**config.mk**
```make
export PLATFORM = asap7
export DESIGN_NAME = lv_ow_adc_req_arb
export DESIGN_NICKNAME = d
export VERILOG_FILES = /design/src/rtl/lv_ow_adc_req_arb.sv
export SDC_FILE = /design/constraint.sdc
export NUM_CORES = 1
export LEC_CHECK = 0
export BUFFER_PORTS_ARGS = -buffer_cell BUFx2_ASAP7_75t_R
export CAP_MARGIN = 20
export CORE_MARGIN = 2
export CORE_UTILIZATION = 50
export CORNER = TC
export DETAILED_ROUTE_END_ITERATION = 10
export PLACE_DENSITY_LB_ADDON = 0.1
export SLEW_MARGIN = 0
export SYNTH_ARGS = -nofsm -noshare
export SYNTH_HDL_FRONTEND = slang
export SYNTH_SLANG_ARGS = --single-unit
```
**constraint.sdc**
```tcl
# times in ps, capacitances in fF
create_clock -name i_clk -period 742 [get_ports i_clk]
set_clock_uncertainty 10 [all_clocks]
set_input_delay 111.3 -clock i_clk [delete_from_list [all_inputs] [get_ports i_clk]]
set_output_delay 111.3 -clock i_clk [all_outputs]
set_load 0.5 [all_outputs]
```
**src/rtl/lv_ow_adc_req_arb.sv**
```systemverilog
// lv_ow_adc_req_arb
// Serialises ADC-sample requests from the control FSM, the SPI host and an
// optional periodic poller onto the single OW request/ack channel, with
// retries on errored or timed-out transfers and a sticky timeout flag.
// Optional feature macro: LV_ADC_PRD_POLL_EN (periodic poller and prd source).
module lv_ow_adc_req_arb #(
  parameter int RETRY_NUM   = 3,
  parameter int ACK_TMO_CYC = 255,
  parameter int PRD_CYC     = 1000
) (
  input  logic i_clk,
  input  logic i_rst_n,
  input  logic i_fsm_req,
  output logic o_fsm_ack,
  input  logic i_spi_req,
  output logic o_spi_ack,
  input  logic i_prd_en,
  output logic o_prd_ack,
  output logic o_ack_status,
  output logic o_ow_req,
  input  logic i_ow_ack,
  input  logic i_ow_ack_status,
  output logic o_busy,
  output logic o_tmo_err,
  input  logic i_err_clr
);

  localparam int TMO_W = $clog2(ACK_TMO_CYC);
  localparam logic [3:0]       RETRY_MAX = 4'(RETRY_NUM);
  localparam logic [TMO_W-1:0] TMO_LAST  = TMO_W'(ACK_TMO_CYC - 1);
  localparam logic [1:0] G_FSM = 2'd0;
  localparam logic [1:0] G_SPI = 2'd1;
  localparam logic [1:0] G_PRD = 2'd2;

  typedef enum logic [1:0] {
    IDLE  = 2'd0,
    ISSUE = 2'd1,
    WAIT  = 2'd2,
    DONE  = 2'd3
  } state_t;

  state_t           state_q, state_d;
  logic [1:0]       grant_q, grant_d;
  logic [2:0]       pend_q, pend_d;      // bit0 fsm, bit1 spi, bit2 prd
  logic [2:0]       pend_clr;
  logic [3:0]       retry_q, retry_d;
  logic [TMO_W-1:0] tmo_cnt_q, tmo_cnt_d;
  logic             status_q, status_d;
  logic             tmo_err_q, tmo_err_d;
  logic             ow_req_q, ow_req_d;
  logic             fsm_ack_q, fsm_ack_d;
  logic             spi_ack_q, spi_ack_d;
  logic             ack_status_q, ack_status_d;
  logic             busy_q, busy_d;
  logic             prd_set;             // poller terminal count this cycle
  logic             prd_drop;            // force prd pending low
  logic [1:0]       grant_pick;

`ifdef LV_ADC_PRD_POLL_EN
  localparam int PRD_W = $clog2(PRD_CYC);
  localparam logic [PRD_W-1:0] PRD_LAST = PRD_W'(PRD_CYC - 1);

  logic [PRD_W-1:0] prd_cnt_q, prd_cnt_d;
  logic             prd_ack_q, prd_ack_d;

  // Poll interval counter; halts while a poll is queued, in-flight prd survives disable
  always_comb begin
    prd_cnt_d = prd_cnt_q;
    prd_set   = 1'b0;
    prd_drop  = 1'b0;
    prd_ack_d = (state_q == DONE) && (grant_q == G_PRD);
    if (!i_prd_en) begin
      prd_cnt_d = '0;
      prd_drop  = !((state_q != IDLE) && (grant_q == G_PRD));
    end else if (!pend_q[2]) begin
      if (prd_cnt_q == PRD_LAST) begin
        prd_set   = 1'b1;
        prd_cnt_d = '0;
      end else begin
        prd_cnt_d = prd_cnt_q + PRD_W'(1);
      end
    end
  end

  // Poller registers
  always_ff @(posedge i_clk or negedge i_rst_n) begin
    if (!i_rst_n) begin
      prd_cnt_q <= '0;
      prd_ack_q <= 1'b0;
    end else begin
      prd_cnt_q <= prd_cnt_d;
      prd_ack_q <= prd_ack_d;
    end
  end

  assign o_prd_ack = prd_ack_q;
`else
  logic unused_prd_en;
  assign unused_prd_en = i_prd_en;
  assign prd_set       = 1'b0;
  assign prd_drop      = 1'b1;
  assign o_prd_ack     = 1'b0;
`endif

  // Pending bits, fixed-priority pick and transfer FSM next state / outputs
  always_comb begin
    pend_clr = (state_q == DONE) ? (3'b001 << grant_q) : 3'b000;
    pend_d   = (pend_q & ~pend_clr) | {prd_set, i_spi_req, i_fsm_req};
    if (prd_drop) pend_d[2] = 1'b0;
    grant_pick = pend_d[0] ? G_FSM : (pend_d[1] ? G_SPI : G_PRD);

    state_d   = state_q;
    grant_d   = grant_q;
    retry_d   = retry_q;
    tmo_cnt_d = tmo_cnt_q;
    status_d  = status_q;
    tmo_err_d = i_err_clr ? 1'b0 : tmo_err_q;

    unique case (state_q)
      IDLE: begin
        if (|pend_d) begin
          grant_d = grant_pick;
          state_d = ISSUE;
        end
      end
      ISSUE: begin
        tmo_cnt_d = '0;
        state_d   = WAIT;
      end
      WAIT: begin
        if (i_ow_ack && !i_ow_ack_status) begin
          status_d = 1'b0;
          state_d  = DONE;
        end else if (i_ow_ack || (tmo_cnt_q == TMO_LAST)) begin
          if (!i_ow_ack) tmo_err_d = 1'b1;
          if (retry_q < RETRY_MAX) begin
            retry_d = retry_q + 4'd1;
            state_d = ISSUE;
          end else begin
            status_d = 1'b1;
            state_d  = DONE;
          end
        end else begin
          tmo_cnt_d = tmo_cnt_q + TMO_W'(1);
        end
      end
      DONE: begin
        retry_d = '0;
        // Go straight to the next queued transfer without an IDLE bubble
        if (|pend_d) begin
          grant_d = grant_pick;
          state_d = ISSUE;
        end else begin
          state_d = IDLE;
        end
      end
      default: state_d = IDLE;
    endcase

    ow_req_d     = (state_q == ISSUE);
    fsm_ack_d    = (state_q == DONE) && (grant_q == G_FSM);
    spi_ack_d    = (state_q == DONE) && (grant_q == G_SPI);
    ack_status_d = (state_q == DONE) && status_q;
    busy_d       = (state_q != IDLE);
  end

  // State, counters and registered outputs
  always_ff @(posedge i_clk or negedge i_rst_n) begin
    if (!i_rst_n) begin
      state_q      <= IDLE;
      grant_q      <= G_FSM;
      pend_q       <= '0;
      retry_q      <= '0;
      tmo_cnt_q    <= '0;
      status_q     <= 1'b0;
      tmo_err_q    <= 1'b0;
      ow_req_q     <= 1'b0;
      fsm_ack_q    <= 1'b0;
      spi_ack_q    <= 1'b0;
      ack_status_q <= 1'b0;
      busy_q       <= 1'b0;
    end else begin
      state_q      <= state_d;
      grant_q      <= grant_d;
      pend_q       <= pend_d;
      retry_q      <= retry_d;
      tmo_cnt_q    <= tmo_cnt_d;
      status_q     <= status_d;
      tmo_err_q    <= tmo_err_d;
      ow_req_q     <= ow_req_d;
      fsm_ack_q    <= fsm_ack_d;
      spi_ack_q    <= spi_ack_d;
      ack_status_q <= ack_status_d;
      busy_q       <= busy_d;
    end
  end

  assign o_ow_req     = ow_req_q;
  assign o_fsm_ack    = fsm_ack_q;
  assign o_spi_ack    = spi_ack_q;
  assign o_ack_status = ack_status_q;
  assign o_busy       = busy_q;
  assign o_tmo_err    = tmo_err_q;

endmodule

```
**asap7_excerpts/config.mk**
```make
# Excerpt of asap7/config.mk
# The design's config.mk overrides what is set with ?=.
export DONT_USE_CELLS          = *x1p*_ASAP7* *xp*_ASAP7*
export DONT_USE_CELLS          += SDF* ICG*
export IO_PLACER_H             ?= M4
export IO_PLACER_V             ?= M5
export PLACE_DENSITY ?= 0.60
export MIN_ROUTING_LAYER       ?= M2
export MIN_CLK_ROUTING_LAYER   ?= M4
export MAX_ROUTING_LAYER       ?= M7
```
**asap7_excerpts/tech.lef**
```lef
# Excerpt of asap7/lef/asap7_tech_1x_201209.lef
LAYER M1
  TYPE ROUTING ;
  DIRECTION VERTICAL ;
  PITCH 0.036 ;
  WIDTH 0.018 ;
END M1
LAYER M2
  TYPE ROUTING ;
  DIRECTION HORIZONTAL ;
  WIDTH 0.018 ;
  PITCH 0.045 0.036 ;
END M2
LAYER M3
  TYPE ROUTING ;
  DIRECTION VERTICAL ;
  PITCH 0.036 ;
  WIDTH 0.018 ;
END M3
LAYER M4
  TYPE ROUTING ;
  DIRECTION HORIZONTAL ;
  PITCH 0.048 ;
  WIDTH 0.024 ;
END M4
LAYER M5
  TYPE ROUTING ;
  DIRECTION VERTICAL ;
  PITCH 0.048 ;
  WIDTH 0.024 ;
END M5
LAYER M6
  TYPE ROUTING ;
  DIRECTION HORIZONTAL ;
  PITCH 0.064 ;
  WIDTH 0.032 ;
END M6
LAYER M7
  TYPE ROUTING ;
  DIRECTION VERTICAL ;
  PITCH 0.064 ;
  WIDTH 0.032 ;
  TYPE ROUTING ;
  DIRECTION VERTICAL ;
END M7
# Excerpt of asap7/lef/asap7sc7p5t_28_R_1x_220121a.lef
SITE asap7sc7p5t
  CLASS CORE ;
  SIZE 0.054 BY 0.270 ;
END asap7sc7p5t
```
**asap7_excerpts/setRC.tcl**
```tcl
# Excerpt of asap7/setRC.tcl
# kohm/um and fF/um, for estimates until the routed wires are extracted.
set_layer_rc -layer M2 -resistance 4.62311E-02 -capacitance 1.84542E-01
set_layer_rc -layer M3 -resistance 3.63251E-02 -capacitance 1.53955E-01
set_layer_rc -layer M4 -resistance 2.03083E-02 -capacitance 1.89434E-01
set_layer_rc -layer M5 -resistance 1.93005E-02 -capacitance 1.71593E-01
set_layer_rc -layer M6 -resistance 1.18619E-02 -capacitance 1.76146E-01
set_layer_rc -layer M7 -resistance 1.25311E-02 -capacitance 1.47030E-01
set_wire_rc -signal -resistance 3.23151E-02 -capacitance 1.73323E-01
set_wire_rc -clock -resistance 5.13971E-02 -capacitance 1.44549E-01
```
**asap7_excerpts/cells.lib**
```liberty
/* Excerpt of the cell library that the flow read, with its values unchanged. It holds, for a
   selection of cell families, the type with the most instances after synthesis of the first run. It
   also covers part of the worst setup path after synthesis of the first run. Some of that path's
   arcs have their delay table, with only the index points near the path's slews and loads. Of an
   arc's conditions, only those that set its delay on the path are kept. Further tables are
   examples, with their first few index points only. All files have the units and conditions of the
   first. Everything else is left out. */
/* asap7/lib/NLDM/asap7sc7p5t_AO_RVT_TT_nldm_211120.lib.gz */
library (asap7sc7p5t_AO_RVT_TT_nldm_211120) {
  delay_model : table_lookup;
  capacitive_load_unit (1,ff);
  leakage_power_unit : "1pW";
  time_unit : "1ps";
  voltage_unit : "1V";
  nom_temperature : 25;
  nom_voltage : 0.7;
  operating_conditions (PVT_0P7V_25C) {
    process : 1;
    temperature : 25;
    voltage : 0.7;
  }
  cell (AO21x1_ASAP7_75t_R) {
    area : 0.08748;
    leakage_power () {
      value : 121.333;
    }
    pin (Y) {
      direction : output;
      function : "(A1 * A2) + (B)";
    }
    pin (A1) {
      direction : input;
      capacitance : 0.556025;
      rise_capacitance : 0.556025;
      fall_capacitance : 0.547479;
    }
    pin (A2) {
      direction : input;
      capacitance : 0.57002;
      rise_capacitance : 0.57002;
      fall_capacitance : 0.56961;
    }
    pin (B) {
      direction : input;
      capacitance : 0.570737;
      rise_capacitance : 0.56451;
      fall_capacitance : 0.570737;
    }
  }
}
/* asap7/lib/NLDM/asap7sc7p5t_INVBUF_RVT_TT_nldm_220122.lib.gz */
library (asap7sc7p5t_INVBUF_RVT_TT_nldm_211120) {
  power_lut_template (power_template_7x7_x1) {
    variable_1 : input_transition_time;
    variable_2 : total_output_net_capacitance;
  }
  cell (INVx1_ASAP7_75t_R) {
    area : 0.04374;
    leakage_power () {
      value : 51.1588;
    }
    pin (Y) {
      direction : output;
      function : "!A";
      internal_power () {
        related_pin : "A";
        rise_power (power_template_7x7_x1) {
          index_1 ("5, 10");
          index_2 ("0.72, 1.44, 2.88");
          values ( \
            "0.121576, 0.124757, 0.126906", \
            "0.116237, 0.119238, 0.120157" \
          );
        }
      }
    }
    pin (A) {
      direction : input;
      capacitance : 0.619928;
      rise_capacitance : 0.619928;
      fall_capacitance : 0.619647;
    }
  }
}
/* asap7/lib/NLDM/asap7sc7p5t_OA_RVT_TT_nldm_211120.lib.gz */
library (asap7sc7p5t_OA_RVT_TT_nldm_211120) {
  lu_table_template (delay_template_7x7_x1) {
    variable_1 : input_net_transition;
    variable_2 : total_output_net_capacitance;
  }
  cell (OAI21x1_ASAP7_75t_R) {
    area : 0.11664;
    pin (Y) {
      direction : output;
      function : "(!A1 * !A2) + (!B)";
      timing () {
        related_pin : "A2";
        timing_sense : negative_unate;
        timing_type : combinational;
        cell_rise (delay_template_7x7_x1) {
          index_1 ("10, 20");
          index_2 ("0.72, 1.44, 2.88");
          values ( \
            "11.6909, 14.5349, 20.1832", \
            "14.1583, 17.2087, 22.8561" \
          );
        }
      }
    }
    pin (A1) {
      direction : input;
      capacitance : 1.1124;
      rise_capacitance : 1.1124;
      fall_capacitance : 1.09705;
    }
    pin (A2) {
      direction : input;
      capacitance : 0.952497;
      rise_capacitance : 0.952497;
      fall_capacitance : 0.952422;
    }
    pin (B) {
      direction : input;
      capacitance : 1.25069;
      rise_capacitance : 1.24855;
      fall_capacitance : 1.25069;
    }
  }
}
/* asap7/lib/NLDM/asap7sc7p5t_SEQ_RVT_TT_nldm_220123.lib */
library (asap7sc7p5t_SEQ_RVT_TT_nldm_220123) {
  lu_table_template (delay_template_7x7) {
    variable_1 : input_net_transition;
    variable_2 : total_output_net_capacitance;
  }
  power_lut_template (passive_power_template_7x1) {
    variable_1 : input_transition_time;
  }
  cell (DFFASRHQNx1_ASAP7_75t_R) {
    area : 0.37908;
    leakage_power () {
      value : 288.555;
    }
    pin (QN) {
      direction : output;
      function : "IQN";
      timing () {
        related_pin : "CLK";
        timing_sense : non_unate;
        timing_type : rising_edge;
        cell_fall (delay_template_7x7) {
          index_1 ("5, 10, 20");
          index_2 ("2.88, 5.76, 11.52");
          values ( \
            "67.2161, 80.6453, 102.26", \
            "68.9454, 82.3745, 103.994", \
            "72.3062, 85.7377, 107.359" \
          );
        }
      }
    }
    pin (CLK) {
      direction : input;
      capacitance : 0.462899;
      rise_capacitance : 0.462899;
      fall_capacitance : 0.461096;
      internal_power () {
        when : "(!D * !RESETN * !SETN * !QN)";
        rise_power (passive_power_template_7x1) {
          index_1 ("5, 10, 20");
          values ( \
            "0.267014, 0.264108, 0.259228" \
          );
        }
      }
    }
    pin (D) {
      direction : input;
      capacitance : 0.561679;
      rise_capacitance : 0.561679;
      fall_capacitance : 0.558755;
    }
    pin (RESETN) {
      direction : input;
      capacitance : 0.73979;
      rise_capacitance : 0.73979;
      fall_capacitance : 0.737324;
    }
    pin (SETN) {
      direction : input;
      capacitance : 1.07945;
      rise_capacitance : 1.07724;
      fall_capacitance : 1.07945;
    }
    ff (IQN,IQNN) {
      clear : "!SETN";
      clocked_on : "CLK";
      next_state : "!D";
      preset : "!RESETN";
    }
  }
}
/* asap7/lib/NLDM/asap7sc7p5t_SIMPLE_RVT_TT_nldm_211120.lib.gz */
library (asap7sc7p5t_SIMPLE_RVT_TT_nldm_211120) {
  lu_table_template (delay_template_7x7_x1) {
    variable_1 : input_net_transition;
    variable_2 : total_output_net_capacitance;
  }
  cell (NOR2x1_ASAP7_75t_R) {
    area : 0.08748;
    leakage_power () {
      value : 82.0628;
    }
    pin (Y) {
      direction : output;
      function : "(!A * !B)";
    }
    pin (A) {
      direction : input;
      capacitance : 1.00136;
      rise_capacitance : 0.963743;
      fall_capacitance : 1.00136;
    }
    pin (B) {
      direction : input;
      capacitance : 1.01718;
      rise_capacitance : 1.01718;
      fall_capacitance : 1.01471;
    }
  }
  cell (OR2x2_ASAP7_75t_R) {
    area : 0.08748;
    pin (Y) {
      direction : output;
      function : "(A) + (B)";
      timing () {
        related_pin : "B";
        timing_sense : positive_unate;
        timing_type : combinational;
        cell_fall (delay_template_7x7_x1) {
          index_1 ("20, 40, 80");
          index_2 ("2.88, 5.76");
          values ( \
            "30.7461, 36.4453", \
            "36.7419, 42.4701", \
            "45.286, 51.1951" \
          );
        }
      }
    }
    pin (A) {
      direction : input;
      capacitance : 0.506717;
      rise_capacitance : 0.495458;
      fall_capacitance : 0.506717;
    }
    pin (B) {
      direction : input;
      capacitance : 0.520764;
      rise_capacitance : 0.520764;
      fall_capacitance : 0.519559;
    }
  }
  cell (OR3x1_ASAP7_75t_R) {
    area : 0.08748;
    pin (Y) {
      direction : output;
      function : "(A) + (B) + (C)";
      timing () {
        related_pin : "C";
        timing_sense : positive_unate;
        timing_type : combinational;
        cell_fall (delay_template_7x7_x1) {
          index_1 ("10, 20");
          index_2 ("0.72, 1.44, 2.88");
          values ( \
            "29.074, 32.6708, 38.621", \
            "31.1625, 34.7543, 40.6799" \
          );
        }
      }
    }
    pin (A) {
      direction : input;
      capacitance : 0.591509;
      rise_capacitance : 0.591509;
      fall_capacitance : 0.589412;
    }
    pin (B) {
      direction : input;
      capacitance : 0.553062;
      rise_capacitance : 0.541743;
      fall_capacitance : 0.553062;
    }
    pin (C) {
      direction : input;
      capacitance : 0.553348;
      rise_capacitance : 0.540973;
      fall_capacitance : 0.553348;
    }
  }
  cell (OR4x1_ASAP7_75t_R) {
    area : 0.10206;
    pin (Y) {
      direction : output;
      function : "(A) + (B) + (C) + (D)";
      timing () {
        related_pin : "C";
        timing_sense : positive_unate;
        timing_type : combinational;
        cell_fall (delay_template_7x7_x1) {
          index_1 ("20, 40, 80");
          index_2 ("1.44, 2.88");
          values ( \
            "43.1296, 49.7185", \
            "46.9748, 53.553", \
            "53.1594, 59.9944" \
          );
        }
      }
    }
    pin (A) {
      direction : input;
      capacitance : 0.596175;
      rise_capacitance : 0.596175;
      fall_capacitance : 0.592498;
    }
    pin (B) {
      direction : input;
      capacitance : 0.551855;
      rise_capacitance : 0.541074;
      fall_capacitance : 0.551855;
    }
    pin (C) {
      direction : input;
      capacitance : 0.547777;
      rise_capacitance : 0.537029;
      fall_capacitance : 0.547777;
    }
    pin (D) {
      direction : input;
      capacitance : 0.567232;
      rise_capacitance : 0.554792;
      fall_capacitance : 0.567232;
    }
  }
  cell (XNOR2x1_ASAP7_75t_R) {
    area : 0.17496;
    pin (Y) {
      direction : output;
      function : "(A * B) + (!A * !B)";
      timing () {
        related_pin : "B";
        timing_sense : positive_unate;
        timing_type : combinational;
        when : "A";
        cell_fall (delay_template_7x7_x1) {
          index_1 ("20, 40, 80");
          index_2 ("0.72, 1.44");
          values ( \
            "22.696, 25.1206", \
            "28.4958, 30.9651", \
            "36.5114, 39.0664" \
          );
        }
      }
    }
    pin (A) {
      direction : input;
      capacitance : 1.51956;
      rise_capacitance : 1.48636;
      fall_capacitance : 1.51956;
    }
    pin (B) {
      direction : input;
      capacitance : 1.51635;
      rise_capacitance : 1.50544;
      fall_capacitance : 1.51635;
    }
  }
}
```
# ---- Word level (Yosys, flattened, before mapping)
# Index checks and enable logic that the tools add are counted.
dict set report word_totals {
  ff_bits 25
  input_bits 8
  output_inout_bits 7
  elab_cells 74
}
dict set report classes {
  add_sub_neg 2
  n_lt_le_gt_ge 1
  n_eq_ne 12
  shift 1
  n_mux 24
  bitwise_logic 3
  reduce_logical 19
}
# operator count
set ops {}
lappend ops {{$mux W8} 2}
lappend ops {{$pmux W8 S2} 1}
lappend ops {{$mux W2} 7}
lappend ops {{$mux W4} 3}
lappend ops {{$ne A2 B2 Y1 const B} 6}
lappend ops {{$mux W1} 9}
lappend ops {{$add A8 B1 Y8 const B} 1}
lappend ops {{$eq A8 B8 Y1 const B} 1}
lappend ops {{$pmux W2 S4} 1}
lappend ops {{$pmux W4 S2} 1}
lappend ops {{$reduce_bool A2 Y1} 4}
lappend ops {{$reduce_and A3 Y1} 2}
lappend ops {{$add A4 B1 Y4 const B} 1}
lappend ops {{$eq A2 B1 Y1 const B} 2}
lappend ops {{$eq A2 B2 Y1 const B} 2}
lappend ops {{$logic_and A1 B1 Y1} 4}
lappend ops {{$logic_not A2 Y1} 2}
lappend ops {{$lt A4 B2 Y1 const B} 1}
lappend ops {{$reduce_and A2 Y1} 2}
lappend ops {{$reduce_and A4 Y1} 1}
lappend ops {{$reduce_or A2 Y1} 2}
lappend ops {{$ne A3 B3 Y1 const B} 1}
lappend ops {{$and A2 B2 Y2} 1}
lappend ops {{$not A2 Y2} 1}
lappend ops {{other kinds (4)} 4}

# ---- Depth between registers and ports, before layout
# Gate-level depths: netlist of the first run.
dict set report logic_depth {
  word_depth 8
  mapped_depth 7
  depth_no_buf 5
}

# ---- Worst setup path before layout of the first run
# No wires, ideal clock.
dict set report synth_timing {
  path_kind {flip-flop to flip-flop}
  startpoint {register tmo_cnt_q[0]}
  endpoint {register tmo_cnt_q[7]}
  t_arrival_ps 227.0
  required_time_ps 708.1
  slack_ps 481.1
  path_stages_with_launch 6
  n_path_buf 0
  cell_sequence {DFFASRHQNx1 OR4x1 OR2x2 OR3x1 XNOR2x1 OAI21x1}
}
dict set report synth_between {
  elab_chain_cells 4
  word_cells_on_any_way 8
  classes_between {add/sub: 1; eq/ne: 2; mux: 3; reduce/logical: 2}
}
# item line_no
set synth_rtl {}
lappend synth_rtl {{start, declared} 47} ;# logic [TMO_W-1:0] tmo_cnt_q, tmo_cnt_d;
lappend synth_rtl {{start signal, assigned} 187} ;# tmo_cnt_q <= tmo_cnt_d;
lappend synth_rtl {{$add A8 B1 Y8 or $eq A8 B8 Y1 (tied branches)} {144, 134}}
lappend synth_rtl {{$mux W8 or $logic_or A1 B1 Y1 (tied branches)} 134} ;# end else if (i_ow_ack || (tmo_cnt_q == TMO_LAST)) begin
lappend synth_rtl {{$mux W8 or $ne A2 B2 Y1 (tied branches)} -}
lappend synth_rtl {{$pmux W8 S2 or $reduce_and A3 Y1 (tied branches)} -}
# Parallel ways exist; a longest one is shown, timed or not. The select of a mux whose other input is x is not followed.
# A chain may end at the register's enable or synchronous reset.

# ---- Worst setup path after layout of the first run
dict set report layout_timing {
  startpoint {register state_q[0]}
  endpoint {register tmo_cnt_q[2]}
}
dict set report layout_between {
  elab_chain_cells 3
  word_cells_on_any_way 7
  classes_between {eq/ne: 4; mux: 1; reduce/logical: 2}
}
# item line_no
set layout_rtl {}
lappend layout_rtl {{start, declared} 42} ;# state_t state_q, state_d;
lappend layout_rtl {{start signal, assigned} 183} ;# state_q <= state_d;
lappend layout_rtl {{$eq A2 B2 Y1 or $eq A2 B1 Y1 (tied branches)} 119} ;# unique case (state_q)
lappend layout_rtl {{$ne A2 B2 Y1 (no source line) or $reduce_bool A2 Y1 (tied branches)} -}
lappend layout_rtl {{$reduce_and A3 Y1 (no source line)} -}
# Parallel ways exist; a longest one is shown, timed or not.

# ---- The excerpt's cells in the synthesized netlist of the first run
# lib_cell count area_um2
set synth_cells_by_type {}
lappend synth_cells_by_type {DFFASRHQNx1 25 9.477}
lappend synth_cells_by_type {INVx1 23 1.006}
lappend synth_cells_by_type {AO21x1 10 0.875}
lappend synth_cells_by_type {NOR2x1 10 0.875}
lappend synth_cells_by_type {OAI21x1 7 0.816}
lappend synth_cells_by_type {OR2x2 5 0.437}
lappend synth_cells_by_type {OR3x1 5 0.437}
lappend synth_cells_by_type {OR4x1 4 0.408}
lappend synth_cells_by_type {XNOR2x1 1 0.175}
lappend synth_cells_by_type {{other types (19)} 35 3.893}
lappend synth_cells_by_type {total 125 18.400}

# ---- Slew, load and delay along the worst setup path after synthesis of the first run
# No wires, ideal clock.
dict set report synth_path_start {
  path_kind {flip-flop to flip-flop}
  launch_clock_arrival_ps 0.0
}
# lib_cell pins edge_in_out input_slew_ps load_fF cell_delay_ps
set synth_arcs {}
lappend synth_arcs {DFFASRHQNx1 {CLK -> QN} {rise -> fall} 0.0 4.24 71.8}
lappend synth_arcs {OR4x1 {C -> Y} {fall -> fall} 46.8 2.04 50.8}
lappend synth_arcs {OR2x2 {B -> Y} {fall -> fall} 23.5 3.03 32.1}
lappend synth_arcs {OR3x1 {C -> Y} {fall -> fall} 17.1 1.93 36.2}
lappend synth_arcs {XNOR2x1 {B -> Y} {fall -> fall} 20.8 0.95 23.7}
lappend synth_arcs {OAI21x1 {A2 -> Y} {fall -> rise} 15.5 0.56 12.4}
dict set report synth_path_end {
  t_arrival_ps 227.0
  required_time_ps 708.1
  slack_ps 481.1
}

==> results.cfg, run 1 <==
[setup_path]
cp-start-kind = flip-flop
cpLargestDelayFamily = simple AND/OR/NAND/NOR gates
worst-endpoint-required_ps = 767
cp.buffers_inverters = 1
cp_data_arrival_time_ps = 317
cp_slowest_cell = DFFASRHQNx1
critPathCaptureType = flip-flop
path_cells = INVx1 -> OR3x1 -> NOR2x1 -> AND4x1 -> AO21x1
crit_path_max_incr_delay_ps = 100
worstSetupPathType = reg2reg
timing.critical_path.fanout_max = 11

[clock_tree]
tritoncts.num_buffers = 3
clkTransAtPathRegs_ps = 42
tritoncts = done
cts_num_sinks = 25
clock_tree.root_cell = BUFx2
post_cts.resized_instances = 0
insertion_delay_ps = 50
cts_hold_buf = 0
cts_max_path_buffers = 2
post-cts-setup-buffers = 0
cts_htree_levels = 1

[synth]
synthTopCellsByArea = DFFASRHQNx1 52%, INVx1 5.5%, AO21x1 4.8%, NOR2x1 4.8%, OAI21x1 4.4%
synth_top_area_share_pct = 51.51
yosys.area_share.xor_xnor_pct = 0.9509
synth_adder_area_share_pct = 0
syn-cell-area_sq_um = 18.40
synth.lib_cells_used.distinct = 28
post_synth_inst_count = 125
synth-seq-area-share_pct = 51.51
postSynthRegisterBits = 25
syn-mean-instance-area_sq_um = 0.1472
cell_type_contributing_the_most_total_cell_area_after_synthesis = DFFASRHQNx1
synth_warnings = 1
synthArstFlopShare_pct = 100.0
synth_compound_gate_area_share_pct = 20.44
synthSimpleGateAreaFrac_pct = 19.10
synth_comb_area_leader = compound AO/OA/AOI/OAI gates
synth_flop_cell = DFFASRHQNx1

[timing]
final.setup.tns_ps = 0
timing.final.crit_share_pct = 39.41
timing_max_transition_violations_final = 0
tightest_slew_ps = 106.1
grt_setup_unrepaired = false
max_freq_mhz = 3420
hold_violation_count_in_the_final_report = 0
timing.hold.ws_ps = 44.30
setup_viol = 0
max-slew-margin-rel_pct = 66.84
timing.final.crit_period_ps = 292.4

[final_layout]
seqCellArea_sq_um = 9.477
fillCellCount = 182
layout.cells.most_common_list = 25 x DFFASRHQNx1, 25 x TIEHIx1, 23 x INVx1, 15 x BUFx2
share_of_post_route_cells_with_drive_strength_above_1_pct = 21.12
antenna-diode-count = 0
num-nets-final = 170
multi_input_comb_area_sq_um = 7.450
syn_to_final_growth_pct = 17.35

[drt]
vias = 1168
detail_route.vias_per_cell = 5.754
final_antenna_net_count = 0
wire_length_per_cell_um = 1.468
drt-initial-drc-count = 19
drt_pass1_iterations = 2
detail_route.drc_violations = 0
wl_um = 298

[power_and_ir_drop]
total_leakage_power_nw = 12.97
cellPowerDensity_nw_per_um2 = 5697
peakVddDrop_mv = 1.418

[die]
std_cell_rows = 21
top_level_ports = 15
core_region_area_sq_um = 33.99
die_outline_width_um = 10.07
height_of_the_die_um = 10.07
initial_core_util_pct = 54.14
design.die.area_sq_um = 101.3

[global_routing]
grt_usage_pct = 3.710
via_count_of_the_first_global_routing_pass = 1079
pin_count_of_the_biggest_net_entering_global_routing = 26
first_pass_grt_wire_length_um = 485
global_route.overflow_total = 0

[place]
detailed_place_hpwl_um = 230
place.gp.congestion = 0.5059
buffer_ports.inserted = 12

[status]
status = completed

[flow_run]
drv.max_cap_violation_count = 0

[hold_path]
hp-class = reg2reg
## final timing paths
kind | startpoint | to | slack (ps) | cells after the start
max reg2reg | state_q[0]$_DFFE_PN0P_ | tmo_cnt_q[2]$_DFFE_PN0P_ | 450 | 5
min | pend_q[0]$_DFF_PN0_ | pend_q[0]$_DFF_PN0_ | 44 | 1
max in group asynchronous | i_rst_n | tmo_cnt_q[6]$_DFFE_PN0P_ | 635 | 1
min reg2reg | pend_q[0]$_DFF_PN0_ | pend_q[0]$_DFF_PN0_ | 44 | 1
min in group asynchronous | i_rst_n | o_busy$_DFF_PN0_ | 60 | 1
max | state_q[0]$_DFFE_PN0P_ | tmo_cnt_q[2]$_DFFE_PN0P_ | 450 | 5
## power by group
| part | internal (mW) | switching, mW | total (mW) |
|---|---|---|---|
| logic | 0.0227 | 0.0254 | 0.0481 |
| clock network | 0.00984 | 0.0117 | 0.0216 |
| registers | 0.0424 | 0.0109 | 0.0533 |
| total | 0.0749 | 0.0481 | 0.123 |
## flip-flops by register name, summed over array words and instances, names as in the netlist
signal and count:
state_q 2, tmo_cnt_q 8, o_ack_status 1, status_q 1
grant_q 2, o_fsm_ack 1, o_busy 1, o_tmo_err 1
retry_q 4, pend_q 2, o_spi_ack 1, o_ow_req 1
## through the flow
step / util, % / instances / instance area (sq um) / power, mW / setup WS (ps)
finish: 63.54 / 203 / 21.59 / 0.1230 / 449.6
global route: 63.54 / 203 / 21.59 / 0.1285 / 441.0
CTS: 63.54 / 203 / 21.59 / 0.1237 / 450.9
detailed placement: 62.29 / 199 / 21.17 / 0.1030 / 448.0
global placement: 62.29 / 199 / 21.17 / 0.1017 / 450.5
floorplan: - / 149 / 19.45 / 0.09562 / 481.1
## final cells by class
class                      instances  area share, %
timing repair buffer              12          4.051
tie                               26          5.267
sequential                        25          43.89
inverter                          23          4.659
tap                               42          5.672
multi-input combinational         71          34.50
clock buffer                       4          1.958
## synthesized netlist by cell type, types with 2 or more instances
| library cell | instances |
|---|---|
| AND2x2 | 4 |
| AND3x1 | 4 |
| AO21x1 | 10 |
| AO221x1 | 2 |
| AO32x1 | 2 |
| AOI21x1 | 3 |
| BUFx2 | 2 |
| DFFASRHQNx1 | 25 |
| INVx1 | 23 |
| NAND2x1 | 3 |
| NOR2x1 | 10 |
| OA21x2 | 4 |
| OAI21x1 | 7 |
| OR2x2 | 5 |
| OR3x1 | 5 |
| OR4x1 | 4 |
## per-layer routing
metal	wire length, um	vias up	GRT usage (%)	share of wire [%]
M7	0	-	0	0
M2	108	633	8.342	36
M3	142	69	7.110	48
M1	-	458	-	-
M5	6	0	1.158	2.0
M6	0	0	0	0
M4	40	8	1.529	13
## worst reg2reg max path, delay by kind of cell, from the launching register on
| family | cells | stage delay (ps) |
|---|---|---|
| flip-flops | 1 | 100 |
| AO/OA/AOI/OAI | 1 | 17 |
| buffers and inverters | 1 | 29 |
| AND/OR/NAND/NOR | 3 | 122 |
## cell families (layout without fill, tap and decap cells)
group                  Yosys count  in the layout
AND/OR/NAND/NOR                 37             37
flip-flops                      25             25
buffers and inverters           27             39
other                            2             26
XOR/XNOR                         1              1
AO/OA/AOI/OAI                   33             33
No activity file was read; power rests on OpenSTA's default activity.
==> run 2: changes to the inputs <==
==> constraint.sdc (replaced) <==
# times in ps, capacitances in fF
create_clock -name i_clk -period 270 [get_ports i_clk]
set_clock_uncertainty 10 [all_clocks]
set_input_delay 40.5 -clock i_clk [delete_from_list [all_inputs] [get_ports i_clk]]
set_output_delay 40.5 -clock i_clk [all_outputs]
set_load 0.5 [all_outputs]
==> results.cfg, run 2 (synthesis results as in run 1) <==
[setup_path]
path_cells = OR4x1 -> OR2x2 -> OR3x1 -> XNOR2x1 -> OAI21x1
worstSetupPathType = reg2reg
cp-start-kind = flip-flop
rr_endpoint = tmo_cnt_q[7]$_DFFE_PN0P_
timing.critical_path.fanout_max = 5
worstReg2RegStart = tmo_cnt_q[1]$_DFFE_PN0P_
worst-endpoint-required_ps = 295
cp_data_arrival_time_ps = 287
cp_slowest_cell = DFFASRHQNx1
worstRegToRegCells = 5
crit_path_end = tmo_cnt_q[7]$_DFFE_PN0P_
setup.worst_path.start = tmo_cnt_q[1]$_DFFE_PN0P_
register_to_register_setup_slack_ps = 8
critPathCaptureType = flip-flop
crit_path_max_incr_delay_ps = 82

[flow_run]
drv.max_cap_violation_count = 0

[timing]
tightest_slew_ps = 105.1
hold_violation_count_in_the_final_report = 0
timing.final.crit_share_pct = 97.20
grt_setup_unrepaired = true
max_freq_mhz = 3811
timing.final.crit_period_ps = 262.4
final.setup.tns_ps = 0
timing.hold.ws_ps = 5.898
max-slew-margin-rel_pct = 67.16
setup_viol = 0
timing_max_transition_violations_final = 0

[clock_tree]
cts_htree_levels = 1
cts_num_sinks = 25
clock_tree.root_cell = BUFx2
tritoncts.num_buffers = 3
clkTransAtPathRegs_ps = 39
insertion_delay_ps = 49
cts_max_path_buffers = 2
tritoncts = done

[power_and_ir_drop]
cellPowerDensity_nw_per_um2 = 14830
net_switching_power_uw = 133.4
peakVddDrop_mv = 3.743
power.internal_uw = 202.1
comb_power_share_pct = 46.3
seq_power_share_pct = 40.1
swShare_pct = 39.76
total_leakage_power_nw = 14.78
clock_network_power_share_pct = 13.6

[global_routing]
via_count_of_the_first_global_routing_pass = 1176
first_pass_grt_wire_length_um = 523
grt_usage_pct = 3.911
global_route.overflow_total = 0
pin_count_of_the_biggest_net_entering_global_routing = 26

[status]
status = completed

[drt]
final_antenna_net_count = 0
drt_pass1_iterations = 3
drt-initial-drc-count = 34
wl_um = 308
detail_route.drc_violations = 0
detail_route.vias_per_cell = 5.708
vias = 1233
wire_length_per_cell_um = 1.426

[place]
place.gp.congestion = 0.5239
buffer_ports.inserted = 12
detailed_place_hpwl_um = 247.4

[final_layout]
layout.cells.most_common_list = 25 x DFFASRHQNx1, 25 x TIEHIx1, 22 x INVx1, 20 x BUFx2, 10 x AO21x1
antenna-diode-count = 0
largest-register = tmo_cnt_q
layout_top_registers = tmo_cnt_q: 8 flops, retry_q: 4 flops
number_of_flip_flops_in_the_largest_register = 8
fillCellCount = 196
share_of_post_route_cells_with_drive_strength_above_1_pct = 28.16
num-nets-final = 183
syn_to_final_growth_pct = 22.90

[hold_path]
hp-class = in2async

[die]
design.die.area_sq_um = 101.3
die_outline_width_um = 10.07
height_of_the_die_um = 10.07
initial_core_util_pct = 54.14
top_level_ports = 15
core_region_area_sq_um = 33.99
std_cell_rows = 21
## run 2: worst min-delay path by stage
stage	end	start	slack [ps]	cells past startpoint
5_1_grt	o_ow_req$_DFF_PN0_	i_rst_n	7	2
3_5_place_dp	pend_q[1]$_DFF_PN0_	pend_q[1]$_DFF_PN0_	47	1
2_1_floorplan	grant_q[0]$_DFFE_PN0P_	i_rst_n	9	0
6_report	o_spi_ack$_DFF_PN0_	i_rst_n	6	2
4_1_cts	o_ow_req$_DFF_PN0_	i_rst_n	7	2
3_3_place_gp	pend_q[1]$_DFF_PN0_	pend_q[1]$_DFF_PN0_	46	1
## run 2: metal layers
layer	share of wire [%]	wire length, um	GRT usage, %	vias to the layer above
M7	0	0	0	-
M6	0	0	0	0
M5	1.3	4	1.034	0
M4	10	31	1.488	7
M3	51	157	8.156	58
M2	37	115	8.283	685
M1	-	-	-	483
## run 2: what timing repair did
action	in CTS	in global routing
hold buffers	4	0
endpoints found under the setup margin	0	1
endpoints found under the hold margin	28	0
setup buffers	0	1
gates resized for setup	0	2
## run 2: per-stage QoR
stage | std cells | util, % | power [mW] | setup WS (ps) | cell area [sq um]
4_1_cts | 215 | 66.07 | 0.3370 | 2.115 | 22.45
2_1_floorplan | 149 | - | 0.2627 | 9.109 | 19.45
3_3_place_gp | 207 | 64.35 | 0.2881 | 7.457 | 21.87
3_5_place_dp | 207 | 64.35 | 0.2923 | 2.446 | 21.87
5_1_grt | 216 | 66.54 | 0.3494 | -0.9547 | 22.61
6_report | 216 | 66.54 | 0.3354 | 7.569 | 22.61
## run 2: critical path: cells and delay by family (launching register included)
family          cells  cell delay, ps
xor+xnor            1              24
compound gates      1              13
simple gates        3             118
flops               1              82
## run 2: power groups by stage
stage               combinational [mW]  clock (mW)  sequential, mW
floorplan                        0.127           0           0.136
global placement                 0.151           0           0.137
detailed placement               0.154           0           0.138
CTS                              0.156      0.0468           0.135
global route                     0.164      0.0497           0.136
finish                           0.155      0.0455           0.135
## run 2: layout make-up
type,count,area [sq um],area share (%)
tap,42,1.225,5.416
clock buffer,4,0.2916,1.289
timing repair buffer,25,1.954,8.640
tie,26,1.137,5.029
inverter,23,1.021,4.513
multi-input combinational,71,7.509,33.20
sequential,25,9.477,41.91
==> run 3: changes to the inputs <==
--- a/config.mk
+++ b/config.mk
@@ -8,7 +8,7 @@
 export BUFFER_PORTS_ARGS = -buffer_cell BUFx2_ASAP7_75t_R
 export CAP_MARGIN = 20
 export CORE_MARGIN = 2
-export CORE_UTILIZATION = 50
+export CORE_UTILIZATION = 35
 export CORNER = TC
 export DETAILED_ROUTE_END_ITERATION = 10
 export PLACE_DENSITY_LB_ADDON = 0.1
==> results.cfg, run 3 (synthesis results as in run 1) <==
[status]
status = completed

[die]
top_level_ports = 15
die_outline_width_um = 11.25
height_of_the_die_um = 11.25
design.die.area_sq_um = 126.6
core_region_area_sq_um = 50.42
std_cell_rows = 26
initial_core_util_pct = 36.49

[drt]
final_antenna_net_count = 0
detail_route.drc_violations = 0
drt-initial-drc-count = 58
detail_route.vias_per_cell = 5.404
drt_pass1_iterations = 2
vias = 1216
wl_um = 313
wire_length_per_cell_um = 1.391

[timing]
max-slew-margin-rel_pct = 65.33
hold_violation_count_in_the_final_report = 0
timing_max_transition_violations_final = 0
grt_setup_unrepaired = true
setup_viol = 0
timing.final.crit_share_pct = 99.05
tightest_slew_ps = 110.9
timing.final.crit_period_ps = 267.4
max_freq_mhz = 3739
timing.hold.ws_ps = 5.828

[final_layout]
post-route-cell-area_sq_um = 22.82
largest-register = tmo_cnt_q
layout_top_registers = tmo_cnt_q: 8 flops, retry_q: 4 flops
antenna-diode-count = 0
number_of_flip_flops_in_the_largest_register = 8
num-nets-final = 182
syn_to_final_growth_pct = 24.01
share_of_post_route_cells_with_drive_strength_above_1_pct = 27.75
layout.cells.most_common_list = 25 x DFFASRHQNx1, 25 x TIEHIx1, 22 x INVx1, 20 x BUFx2, 10 x AO21x1

[flow_run]
drv.max_cap_violation_count = 0

[clock_tree]
cts_max_path_buffers = 2
tritoncts = done
cts_htree_levels = 1
clock_tree.root_cell = BUFx2
post-cts-setup-buffers = 0
insertion_delay_ps = 49
tritoncts.num_buffers = 3
clkTransAtPathRegs_ps = 40
cts_num_sinks = 25

[setup_path]
worstRegToRegCells = 5
worst-endpoint-required_ps = 295
critPathCaptureType = flip-flop
worstSetupPathType = reg2reg
path_cells = OR4x1 -> OR2x2 -> OR3x1 -> XNOR2x1 -> OAI21x1
crit_path_max_incr_delay_ps = 82
cpLargestDelayFamily = simple AND/OR/NAND/NOR gates
crit_cells = 5
cp_slowest_cell = DFFASRHQNx1
cp.buffers_inverters = 0
timing.critical_path.fanout_max = 5
cp_data_arrival_time_ps = 292
cp-start-kind = flip-flop

[global_routing]
grt_usage_pct = 3.205
via_count_of_the_first_global_routing_pass = 1175
global_route.overflow_total = 0
first_pass_grt_wire_length_um = 536
pin_count_of_the_biggest_net_entering_global_routing = 26

[power_and_ir_drop]
peakVddDrop_mv = 2.330
cellPowerDensity_nw_per_um2 = 14700
post-layout-total-power_uw = 335.5
total_leakage_power_nw = 14.57

[place]
detailed_place_hpwl_um = 247.9
place.gp.congestion = 0.5533
detailed_place.area_sq_um = 22.16
buffer_ports.inserted = 12

[hold_path]
hp-class = in2async
## run 3: final cells by class
type                            instances  area (sq um)
Fill cell                             279         27.60
Sequential cell                        25         9.477
Multi-Input combinational cell         71         7.509
Timing Repair Buffer                   24         1.866
Tap cell                               52         1.516
Tie cell                               26         1.137
Inverter                               23         1.021
Clock buffer                            4        0.2916
## run 3: worst paths after layout
| check | from | end | slack, ps |
|---|---|---|---|
| worst max-delay path | tmo_cnt_q[1]$_DFFE_PN0P_ | tmo_cnt_q[7]$_DFFE_PN0P_ | 3 |
| worst min-delay path | i_rst_n | o_fsm_ack$_DFF_PN0_ | 6 |
| worst max register to register | tmo_cnt_q[1]$_DFFE_PN0P_ | tmo_cnt_q[7]$_DFFE_PN0P_ | 3 |
| worst min register to register | pend_q[1]$_DFF_PN0_ | pend_q[1]$_DFF_PN0_ | 45 |
| max in group asynchronous | i_rst_n | o_ack_status$_DFF_PN0_ | 215 |
| min in group i_clk | i_spi_req | pend_q[1]$_DFF_PN0_ | 13 |
## run 3: worst register-to-register path, stage delays in order, from the launching register on
cell         delay (ps)
DFFASRHQNx1          82
OR4x1                53
OR2x2                34
OR3x1                38
XNOR2x1              25
OAI21x1              13
## run 3: power by group
| part | internal [mW] | total, mW | leakage (nW) | switching (mW) |
|---|---|---|---|---|
| Combinational | 0.0705 | 0.157 | 10.4 | 0.0862 |
| Sequential | 0.116 | 0.133 | 3.90 | 0.0165 |
| Clock | 0.0152 | 0.0459 | 0.273 | 0.0307 |
## run 3: metrics by stage
| stage | TNS (ps) | setup slack (ps) | cells | utilization (%) |
|---|---|---|---|---|
| after floorplan | 0 | 9.109 | 149 | - |
| after global placement | 0 | 8.214 | 217 | 43.96 |
| after detailed placement | 0 | 4.626 | 217 | 43.96 |
| after CTS | 0 | 3.082 | 225 | 45.11 |
| after global routing | -2.265 | -2.265 | 225 | 45.26 |
| final | 0 | 2.578 | 225 | 45.26 |
## run 3: per-layer routing
metal | track usage (%) | routed length, um | vias up
M3 | 6.375 | 149 | 41
M7 | 0 | 0 | -
M1 | - | - | 482
M5 | 0.8245 | 7 | 0
M6 | 0 | 0 | 0
M4 | 0.9622 | 19 | 7
M2 | 7.353 | 136 | 686
## run 3: timing repair
item / 4_1_cts / 5_1_grt
setup endpoints to repair: 0 / 2
gates resized for setup: 0 / 2
hold endpoints to repair: 28 / 0
hold buffers: 4 / 0
